===== src/rtl/calc_hist.sv =====
// Board calculator with undo history, overflow/zero flags and edge-triggered buttons.
// Define CALC_MUL_EN to add the sequential shift-add multiply (btnm extended op).
module calc_hist #(
    parameter int WIDTH = 16,
    parameter int DEPTH = 8
) (
    input  logic                         clk,
    input  logic                         btnu,
    input  logic                         btnl,
    input  logic                         btnc,
    input  logic                         btnr,
    input  logic                         btnm,
    input  logic                         btnd,
    input  logic                         btnx,
    input  logic [WIDTH-1:0]             sw,
    output logic [WIDTH-1:0]             led,
    output logic                         zero,
    output logic                         ovf,
    output logic                         busy,
    output logic [$clog2(DEPTH+1)-1:0]   hist_cnt
);

    localparam int SW_BITS = $clog2(WIDTH);
    localparam int CW      = $clog2(DEPTH+1);
    localparam int PW      = $clog2(DEPTH);

    logic [2:0]         d_sync, x_sync;
    logic               exe_p, undo_p;
    logic [WIDTH-1:0]   acc;
    logic [WIDTH-1:0]   hist [DEPTH];
    logic [PW-1:0]      top, top_inc, top_dec;
    logic [2:0]         op;
    logic [SW_BITS-1:0] shamt;
    logic [WIDTH-1:0]   sum, diff, alu_res;
    logic               alu_ovf;
    logic               commit, undo;
    logic [WIDTH-1:0]   commit_val;
    logic               commit_ovf;

    // Bits [1:0] synchronise, bit [2] is the previous value for edge detection.
    // NOTE: sequential state uses non-blocking assignments so every flop samples pre-edge values.
    always_ff @(posedge clk or negedge btnu) begin
        if (!btnu) begin
            d_sync <= '0;
            x_sync <= '0;
        end else begin
            d_sync <= {d_sync[1:0], btnd};
            x_sync <= {x_sync[1:0], btnx};
        end
    end

    assign exe_p  = d_sync[1] & ~d_sync[2];
    assign undo_p = x_sync[1] & ~x_sync[2];

    assign op    = {btnl, btnc, btnr};
    assign shamt = sw[SW_BITS-1:0];
    assign sum   = acc + sw;
    assign diff  = acc - sw;

    // NOTE: every always_comb output gets a default first, so no path can infer a latch.
    always_comb begin
        alu_res = '0;
        alu_ovf = 1'b0;
        case (op)
            3'b000: alu_res = acc & sw;
            3'b001: alu_res = acc | sw;
            3'b010: begin
                alu_res = sum;
                alu_ovf = (acc[WIDTH-1] == sw[WIDTH-1]) && (sum[WIDTH-1] != acc[WIDTH-1]);
            end
            3'b011: begin
                alu_res = diff;
                alu_ovf = (acc[WIDTH-1] != sw[WIDTH-1]) && (diff[WIDTH-1] != acc[WIDTH-1]);
            end
            3'b100: alu_res = {{(WIDTH-1){1'b0}}, ($signed(acc) < $signed(sw))};
            3'b101: alu_res = acc << shamt;
            3'b110: alu_res = $signed(acc) >>> shamt;
            default: alu_res = acc ^ sw;
        endcase
    end

`ifdef CALC_MUL_EN
    typedef enum logic {IDLE, MUL} state_t;

    state_t               state_q, state_d;
    logic                 start_mul;
    logic [2*WIDTH-1:0]   mcand, prod, prod_next;
    logic [WIDTH-1:0]     mult;
    logic [SW_BITS-1:0]   mul_cnt;

    assign prod_next = prod + (mult[0] ? mcand : '0);

    always_ff @(posedge clk or negedge btnu) begin
        if (!btnu) state_q <= IDLE;
        else       state_q <= state_d;
    end

    always_comb begin
        state_d    = state_q;
        start_mul  = 1'b0;
        commit     = 1'b0;
        undo       = 1'b0;
        commit_val = alu_res;
        commit_ovf = alu_ovf;
        case (state_q)
            IDLE: begin
                if (exe_p) begin
                    if (btnm) begin
                        start_mul = 1'b1;
                        state_d   = MUL;
                    end else begin
                        commit = 1'b1;
                    end
                end else if (undo_p && hist_cnt != '0) begin
                    undo = 1'b1;
                end
            end
            MUL: begin
                // Last partial product is folded in on the same edge as the commit.
                if (mul_cnt == SW_BITS'(WIDTH-1)) begin
                    commit     = 1'b1;
                    commit_val = prod_next[WIDTH-1:0];
                    commit_ovf = |prod_next[2*WIDTH-1:WIDTH];
                    state_d    = IDLE;
                end
            end
            default: state_d = IDLE;
        endcase
    end

    always_ff @(posedge clk or negedge btnu) begin
        if (!btnu) begin
            mcand   <= '0;
            mult    <= '0;
            prod    <= '0;
            mul_cnt <= '0;
        end else if (start_mul) begin
            mcand   <= {{WIDTH{1'b0}}, acc};
            mult    <= sw;
            prod    <= '0;
            mul_cnt <= '0;
        end else if (state_q == MUL) begin
            prod    <= prod_next;
            mcand   <= mcand << 1;
            mult    <= mult >> 1;
            mul_cnt <= mul_cnt + 1'b1;
        end
    end

    assign busy = (state_q == MUL);
`else
    logic unused_btnm;
    assign unused_btnm = btnm;

    always_comb begin
        commit     = exe_p;
        undo       = undo_p && !exe_p && (hist_cnt != '0);
        commit_val = alu_res;
        commit_ovf = alu_ovf;
    end

    assign busy = 1'b0;
`endif

    assign top_inc = (top == PW'(DEPTH-1)) ? '0 : top + 1'b1;
    assign top_dec = (top == '0) ? PW'(DEPTH-1) : top - 1'b1;

    always_ff @(posedge clk or negedge btnu) begin
        if (!btnu) begin
            acc      <= '0;
            ovf      <= 1'b0;
            top      <= '0;
            hist_cnt <= '0;
        end else if (commit) begin
            acc <= commit_val;
            ovf <= commit_ovf;
            top <= top_inc;
            if (hist_cnt != CW'(DEPTH)) hist_cnt <= hist_cnt + 1'b1;
        end else if (undo) begin
            acc      <= hist[top_dec];
            top      <= top_dec;
            hist_cnt <= hist_cnt - 1'b1;
            ovf      <= 1'b0;
        end
    end

    // NOTE: history storage has no reset; hist_cnt alone decides which entries are valid.
    always_ff @(posedge clk) begin
        if (commit) hist[top] <= acc;
    end

    assign led  = acc;
    assign zero = (acc == '0);

endmodule


===== config.mk =====
export PLATFORM = asap7
export DESIGN_NAME = calc_hist
export DESIGN_NICKNAME = d
export VERILOG_FILES = /design/src/rtl/calc_hist.sv
export SDC_FILE = /design/constraint.sdc
export NUM_CORES = 1
export LEC_CHECK = 0
export BUFFER_PORTS_ARGS = -buffer_cell BUFx2_ASAP7_75t_R
export CORE_MARGIN = 2.5
export CORE_UTILIZATION = 56
export CORNER = TC
export DETAILED_ROUTE_END_ITERATION = 8
export PLACE_DENSITY = 0.72
export REMOVE_ABC_BUFFERS = 1
export SETUP_SLACK_MARGIN = 40.0
export SYNTH_ARGS = -nofsm -noshare
export SYNTH_HDL_FRONTEND = slang
export SYNTH_SLANG_ARGS = --single-unit
export TNS_END_PERCENT = 20

===== constraint.sdc =====
# times in ps, capacitances in fF
create_clock -name clk -period 490 [get_ports clk]
set_input_delay 0 -clock clk [delete_from_list [all_inputs] [get_ports clk]]
set_output_delay 0 -clock clk [all_outputs]
set_load 1 [all_outputs]

Word-level counts from Yosys, hierarchy flattened --
Memory sizes are Yosys's and may differ from the RTL's. Index checks and enable logic that the tools add are counted.
Word-level totals: logic and storage cells 62, output and inout port bits 23, flip-flop bits (word level) 30, bits of input ports 24, memories kept 1, RAM bits 128
Memory list:
- hist | depth 8, width 16, rd ports 1, clocked after Yosys merged registers in 0, wr ports 1, line 30 | logic [WIDTH-1:0] hist [DEPTH];
Cells by class: bitwise logic cells 7, shift-type cells 2, eq/ne operators 13, muxes and demuxes 15, reduce and logical (&&, ||, !) cells 11, add/subtract/negate cells 6, $lt $le $gt $ge 1
Operators by type and width (count):
- 16-bit case mux with 7 select lines | 1
- 16-bit two-way mux | 2
- 16-bit adder | 1
- 16-bit AND | 1
- 16-bit zero test | 1
- 16-bit less-than comparator | 1
- 16-bit OR | 1
- 16-bit by 4-bit << shifter with 16-bit output | 1
- 16-bit by 4-bit >>> shifter with 16-bit output | 1
- 16-bit subtractor | 1
- 16-bit bitwise XOR | 1
- 3-bit equality test (second input constant) | 4
- 3-bit two-way mux | 4
- 4-bit two-way mux | 3
- 3-bit by 2-bit equality test with 1-bit output (second input constant) | 2
- 3-bit zero test | 2
- 4-bit by 1-bit adder with 4-bit output (second input constant) | 1
- 1-bit logical AND | 4
- 1-bit two-way mux | 4
- 4-bit != test (second input constant) | 1
- 4-bit nonzero test | 1
- 4-bit by 1-bit subtractor with 4-bit output (second input constant) | 1
- 3-bit by 1-bit adder with 3-bit output (second input constant) | 1
- 3-bit by 1-bit equality test with 1-bit output (second input constant) | 1
- other kinds (10) | 14

Depth between registers and ports, before layout --
Gate-level depths: netlist (run 1).
word-level depth 7, gate-level depth with buffers 13, depth with buffers taken out 11

Worst setup path after synthesis (run 1) --
Ideal clock, no wire load.
path kind register to register, start reg acc[1], in the netlist led[1], end reg acc[14], in the netlist led[14], stages on the path, launching flop included 13, arrival 414.6 ps, slack 53.9 ps, library setup time 21.5 ps, path buffers 2, cell sequence DFFASRHQNx1 -> BUFx2 -> INVx1 -> BUFx2 -> FAx1 -> INVx1 -> MAJx2 -> AOI221x1 -> OR5x1 -> OA211x2 -> XNOR2x2 -> AO221x1 -> AO32x1
Between the ends: cells in the longest elaborated chain, start to end 3
Ends and longest elaborated chain:
- from (decl) | line 29 | logic [WIDTH-1:0] acc;
- from (signal assigned) | line 175 | acc <= commit_val;
- from (signal assigned) | line 180 | acc <= hist[top_dec];
- 16-bit subtractor (tied with other cells) | line 58 | assign diff = acc - sw;
- 16-bit case mux with 7 select lines (*) | line 64 | case (op)
- 16-bit two-way mux (*) | line 174 | end else if (commit) begin
Every way passes the cells marked *; elsewhere a longest branch is shown, timed or not. A chain may end at the register's enable or synchronous reset.

Final worst setup path (run 1) --
start reg acc[0], in the netlist led[0], end reg acc[14], in the netlist led[14]
Same word-level chain as after synthesis.

==> results by group, run 1 <==
Outcome
  • Status: completed

Final layout
  • # nets final: 1,476
  • Area Overhead vs Synth: 5.22%
  • Antenna cells: 0
  • Layout cell share with drive strength beyond 1: 41.2%

CTS
  • Worst-case clock buffer depth: 2
  • Setup bufs post-CTS: 0
  • CTS tree: done
  • Worst skew pair latency: 87 ps
  • Clock slew at reported path FFs: 19 ps
  • Root buf cell: BUFx4
  • CTS sink count: 158
  • H-Tree Depth: 4
  • Num CTS Buffers: 17

Synth
  • Main area contributors after synthesis: DFFHQNx1 22%, NAND2x1 12%, OA21x2 11%, OA211x2 8.1%, DFFASRHQNx1 6.7%
  • Yosys top cell by area: DFFHQNx1
  • Cells after Synth: 1,430
  • Seq/Total Area, Yosys: 28.7%
  • Count leader, synth: NAND2x1
  • FF+latch count, synth: 158
  • Mapped cell area: 169 um2
  • Top cells by count, synth: 225 x NAND2x1, 182 x OA21x2, 131 x BUFx2
  • Primary FF master, synth: DFFHQNx1
  • Top-area cell type share of the netlist area: 22.0%
  • Mean Syn Cell Area: 0.118 um2
  • YS warnings: 1
  • Async S/R FF share, synth: 19.0%
  • Unique masters post-synth: 46

Place
  • Post-DP HPWL: 2770 um
  • Gpl congestion: 0.583
  • IO Port Bufs: 44
  • Dpl ws: 75.1 ps

Pwr
  • Clk network pwr share: 12.9%
  • Internal power: 1.70 mW
  • Comb power frac: 55.6%
  • Pwr/cell area: 15,400 nW/um2
  • LEAKAGE: 139 nW
  • Peak supply drop: 4.51 mV
  • Sequential power share: 31.5%
  • NetSw: 1.05 mW
  • Switching share of power: 38.2%

Global route
  • M2 usage: 22.5%
  • Grt ovf: 0
  • Vias in the first global route: 11,200
  • M4 GRT Util: 1.62%
  • Largest net degree at the start of global routing: 77
  • Global-route M3 utilization: 18.5%
  • GRT busiest layer: M2
  • First-pass GRT wire length: 6030 um
  • Tot GR Track Use: 9.15%

Setup path
  • Slowest cell on crit path: DFFASRHQNx1
  • Levels on crit path: 11
  • Startpoint Class: flop
  • CP most frequent cell: INVx1
  • Max stage delay on crit path: 81 ps
  • Critical path type: reg2reg
  • Critical path data required time: 555 ps
  • Worst Path Arrival: 486 ps
  • Worst-path fanout max: 7
  • R2R depth: 11
  • Buf/Inv on CP: 2
  • Crit end category: flop
  • Cells along the critical path: INVx1 -> AND2x2 -> FAx1 -> INVx1 -> MAJx2 -> AOI221x1 -> OR5x1 -> OA211x2 -> XNOR2x2 -> AO221x1 -> AO32x1
  • CP delay by family, top: compound AO/OA/AOI/OAI gates

Floorplan
  • Die Y: 22.4 um
  • Die area: 501 um2
  • Die Wd: 22.4 um
  • # rows: 63
  • Core Region: 295 um2
  • Initial Util: 57.5%
  • I/O Pins: 47

Timing
  • Achievable frequency: 2.37 GHz
  • Endpoints failing hold: 0
  • Worst-margin pin slew: 225 ps
  • Final worst-path cycle share: 85.9%
  • Pins Over Slew Limit: 0
  • RSZ-0062 raised after global routing: false
  • Tmin final: 421 ps
  • Final setup fails: 0
  • Fin worst setup slack: 68.9 ps
  • Max Clock Skew: 6.90 ps
  • Setup TNS: 0 ps
  • Max-slew headroom: 29.7%

Min path
  • Hold/Removal Path Class: in2reg
  • WHS Path Cells: 5

Drt
  • Routed Antenna Nets: 0
  • Total routed wirelength: 3940 um
  • WL/cell: 2.48 um
  • Pre-antenna DRT Iters: 5
  • # DRC: 0
  • First DRT Iteration DRCs: 239
  • Vias per cell: 8.32
  • Vias: 13,200

Flow run
  • Max Cap Viol: 0
==> power by group through the flow <==
stage	Clock, mW	Sequential (mW)	Combinational [mW]
detailed placement	0	0.877	1.51
global route	0.368	0.876	1.59
floorplan	0	0.931	1.21
finish	0.353	0.864	1.53
global placement	0	0.876	1.50
CTS	0.356	0.864	1.52
==> repair_timing <==
action,in CTS,in global routing
hold buffers,24,0
resized for setup,0,0
endpoints found under the hold margin,39,0
==> metal layers <==
metal / up-vias / routed length [um]
M1: 4981 / -
M2: 7276 / 1530
M3: 895 / 1920
M4: 60 / 424
M5: 0 / 59
M6: 0 / 0
M7: - / 0
==> placed cells by master (no fill, tap or decap), types with 11 or more instances in the layout <==
| master | instances |
|---|---|
| MAJx2 | 18 |
| INVx1 | 124 |
| XNOR2x2 | 26 |
| AND2x2 | 41 |
| AO221x1 | 21 |
| AO22x1 | 15 |
| OA211x2 | 117 |
| AO21x1 | 56 |
| NAND2x1 | 225 |
| OR2x2 | 57 |
| OR4x1 | 18 |
| OAI21x1 | 24 |
| DFFASRHQNx1 | 30 |
| BUFx10 | 19 |
| AND3x1 | 32 |
| AO32x1 | 21 |
| AND4x1 | 11 |
| OA21x2 | 182 |
| BUFx2 | 70 |
| BUFx3 | 38 |
| DFFHQNx1 | 128 |
| NOR2x1 | 14 |
| OR3x1 | 70 |
| TIEHIx1 | 30 |
==> worst paths after layout <==
| path | slack, ps | from | to |
|---|---|---|---|
| min in group asynchronous | 13 | btnu | top[2]$_DFFE_PN0P_ |
| hold reg to reg | 44 | d_sync[0]$_DFF_PN0_ | d_sync[1]$_DFF_PN0_ |
| max in group asynchronous | 433 | btnu | led[2]$_DFFE_PN0P_ |
| hold / removal | 9 | sw[13] | led[13]$_DFFE_PN0P_ |
| setup / recovery | 69 | led[0]$_DFFE_PN0P_ | led[14]$_DFFE_PN0P_ |
| setup reg to reg | 69 | led[0]$_DFFE_PN0P_ | led[14]$_DFFE_PN0P_ |
==> tightest hold or removal path: stages <==
cell     delay [ps]
BUFx2            30
XOR2x2           33
AO32x1           23
AO21x1           15
AOI21x1           8
==> per-stage QoR <==
step	area, um2	hold slack, ps	utilization, %	instances	total power, mW
3_3_place_gp	171	5.75	58.0	1532	2.37
6_report	178	8.87	60.5	1588	2.74
2_1_floorplan	160	-21.2	-	1322	2.14
3_5_place_dp	171	5.90	58.0	1532	2.38
5_1_grt	178	5.52	60.5	1588	2.84
4_1_cts	178	2.52	60.5	1588	2.74
==> final cells by class <==
cell class	instances	area, um2
well taps	126	3.67
clock buffers	22	4.36
tie cells	31	1.36
inverters	124	5.42
repair buffers	108	8.63
clock inverters	10	1.14
multi-input cells	1009	105
fillers	1628	117
flip-flops and latches	158	48.7
==> sequential cells by signal, summed over array words and instances, names as in the netlist <==
name,flops
hist_cnt,4
x_sync,3
led,16
top,3
ovf,1
hist,128
d_sync,3
==> kinds of logic (layout without fill, tap and decap cells) <==
| family | Yosys count | count (layout) | synth area share [%] |
|---|---|---|---|
| simple gates | 477 | 477 | 25.1 |
| other cells | 2 | 31 | 0.0516 |
| flops | 158 | 158 | 28.7 |
| buf+inv | 261 | 264 | 9.23 |
| fa+ha+maj | 21 | 21 | 1.76 |
| compound gates | 477 | 477 | 31.9 |
| xor+xnor | 34 | 34 | 3.23 |
Power figures use the tool's default switching activity.
==> run 2, diff against run 1 <==
--- a/config.mk
+++ b/config.mk
@@ -6,7 +6,6 @@
 export NUM_CORES = 1
 export LEC_CHECK = 0
 export BUFFER_PORTS_ARGS = -buffer_cell BUFx2_ASAP7_75t_R
-export CORE_MARGIN = 2.5
 export CORE_UTILIZATION = 56
 export CORNER = TC
 export DETAILED_ROUTE_END_ITERATION = 8
==> results by group, run 2 (synthesized netlist as in run 1, its figures left out) <==
Drt
  • Vias: 13,300 (+0.90%)
  • WL/cell: 2.45 um (-1.2%)
  • Total routed wirelength: 3870 um (-1.7%)
  • First DRT Iteration DRCs: 330 (+38%)
  • Routed Antenna Nets: 0 (unchanged)
  • # DRC: 0 (unchanged)
  • Pre-antenna DRT Iters: 4 (-1)
  • Vias per cell: 8.43 (+1.3%)

Final layout
  • # nets final: 1,468 (-0.54%)
  • Area Overhead vs Synth: 5.06%
  • Commonest cells after routing, fill and taps aside: 225 x NAND2x1, 182 x OA21x2, 128 x DFFHQNx1, 124 x INVx1, 117 x OA211x2
  • Antenna cells: 0 (unchanged)
  • Layout fillers: 1,603 (-1.5%)
  • Most common cell after layout, fill and taps aside: NAND2x1
  • Layout cell share with drive strength beyond 1: 40.8% (-0.36 points)
  • Max reg flops: 128 (unchanged)
  • Largest Register: hist

Setup path
  • Critical path data required time: 556 ps (about the same)
  • Worst-path fanout max: 128 (+121)
  • Critical path type: reg2reg
  • Startpoint Class: flop
  • Worst Path Arrival: 504 ps (+18 ps)
  • Crit end category: flop

CTS
  • Num CTS Buffers: 17 (unchanged)
  • Root buf cell: BUFx4
  • Worst-case clock buffer depth: 2 (unchanged)
  • H-Tree Depth: 4 (unchanged)
  • Worst skew pair latency: 87 ps (about the same)
  • CTS sink count: 158 (unchanged)
  • Clock slew at reported path FFs: 16 ps (-3 ps)
  • CTS tree: done

Pwr
  • Clk network pwr share: 13.3% (+0.4 points)
  • Internal power: 1.71 mW (+0.82%)
  • Sequential power share: 31.4% (about the same)
  • Pwr/cell area: 15,500 nW/um2 (+0.51%)
  • Peak supply drop: 4.80 mV (+6.4%)
  • NetSw: 1.04 mW (-0.39%)
  • Power Total: 2.75 mW (+0.36%)
  • LEAKAGE: 139 nW (about the same)
  • Switching share of power: 37.9% (-0.28 points)
  • Comb power frac: 55.3% (-0.3 points)

Place
  • Post-DP HPWL: 2680 um (-3.3%)
  • IO Port Bufs: 44 (unchanged)
  • Gpl congestion: 0.596 (+2.2%)
  • Dpl ws: 61.0 ps (-14.1 ps)

Global route
  • First-pass GRT wire length: 5950 um (-1.3%)
  • Vias in the first global route: 11,300 (+0.94%)
  • Largest net degree at the start of global routing: 129 (+68%)
  • Tot GR Track Use: 12.1% (+2.9 points)
  • Grt ovf: 0 (unchanged)

Timing
  • Fin worst setup slack: 52.0 ps (-16.9 ps)
  • Min Hold Slack: 2.87 ps (-6.00 ps)
  • Tmin final: 438 ps (+16.9 ps)
  • RSZ-0062 raised after global routing: false
  • Achievable frequency: 2.28 GHz (-3.9%)
  • Max Clock Skew: 6.90 ps (+0.00290 ps)
  • Worst-margin pin slew: 341 ps (+116 ps)
  • Pins Over Slew Limit: 44 (+44)
  • Endpoints failing hold: 0 (unchanged)
  • Max-slew headroom: -6.65% (-36 points)
  • Final worst-path cycle share: 89.4% (+3.5 points)
  • Final setup fails: 0 (unchanged)

Floorplan
  • # rows: 64 (+1.6%)
  • Core Region: 300 um2 (+1.6%)
  • Initial Util: 56.6% (-0.90 points)
  • Die area: 376 um2 (-25%)
  • Die Wd: 19.4 um (-13%)
  • Die Y: 19.4 um (-13%)
  • I/O Pins: 47 (unchanged)

Min path
  • Hold/Removal Path Class: in2reg

Outcome
  • Failing checks: max-slew violations
  • Status: finished with violations

Flow run
  • Max Cap Viol: 0 (unchanged)
run 2: timing repair:
action	CTS	global route
gates resized for setup	0	1
setup buffers	0	2
setup endpoints to repair	0	1
hold buffers	21	0
hold endpoints to repair	36	0
run 2: routing by layer:
layer,routed length [um],GRT usage (%)
M7,0,0
M6,3,0
M5,39,1.55
M4,456,2.76
M3,1880,23.9
M2,1490,30.4
run 2: power by group through the flow:
stage / Sequential (mW) / Combinational, mW / Clock (mW)
6_report: 0.865 / 1.52 / 0.366
3_5_place_dp: 0.877 / 1.49 / 0
4_1_cts: 0.866 / 1.51 / 0.369
2_1_floorplan: 0.931 / 1.21 / 0
5_1_grt: 0.877 / 1.58 / 0.380
3_3_place_gp: 0.876 / 1.48 / 0
run 2: critical path, cell delays in order (launching register included):
cell,delay (ps)
DFFASRHQNx1,75
BUFx10,43
AND2x4,54
AO21x1,23
OR2x2,22
OA211x2,35
OR3x1,33
OA211x2,40
AOI21x1,13
BUFx2,19
run 2: final timing paths:
path	from	endpoint	slack [ps]	cells past startpoint
max reg2reg	top[0]$_DFFE_PN0P_	led[12]$_DFFE_PN0P_	52	9
max in group asynchronous	btnu	led[4]$_DFFE_PN0P_	431	6
max	top[0]$_DFFE_PN0P_	led[12]$_DFFE_PN0P_	52	9
min in group asynchronous	btnu	top[2]$_DFFE_PN0P_	16	6
min reg2reg	d_sync[0]$_DFF_PN0_	d_sync[1]$_DFF_PN0_	45	1
min	sw[11]	led[11]$_DFFE_PN0P_	3	5
run 2: final cells by class:
cell class / instances / area [um2] / area share, %
Multi-Input combinational cell: 1009 / 105 / 59.0
Sequential cell: 158 / 48.7 / 27.4
Timing Repair Buffer: 100 / 7.98 / 4.48
Inverter: 124 / 5.42 / 3.05
Clock buffer: 23 / 4.75 / 2.67
Tap cell: 128 / 3.73 / 2.10
Tie cell: 31 / 1.36 / 0.762
Clock inverter: 8 / 1.01 / 0.565
run 2: through the flow:
| step | area [um2] | TNS [ps] | util (%) | instances |
|---|---|---|---|---|
| after floorplan | 160 | -32353 | - | 1322 |
| after global placement | 170 | 0 | 56.9 | 1527 |
| after detailed placement | 170 | 0 | 56.9 | 1527 |
| after CTS | 178 | 0 | 59.3 | 1579 |
| after global routing | 178 | 0 | 59.4 | 1581 |
| final | 178 | 0 | 59.4 | 1581 |
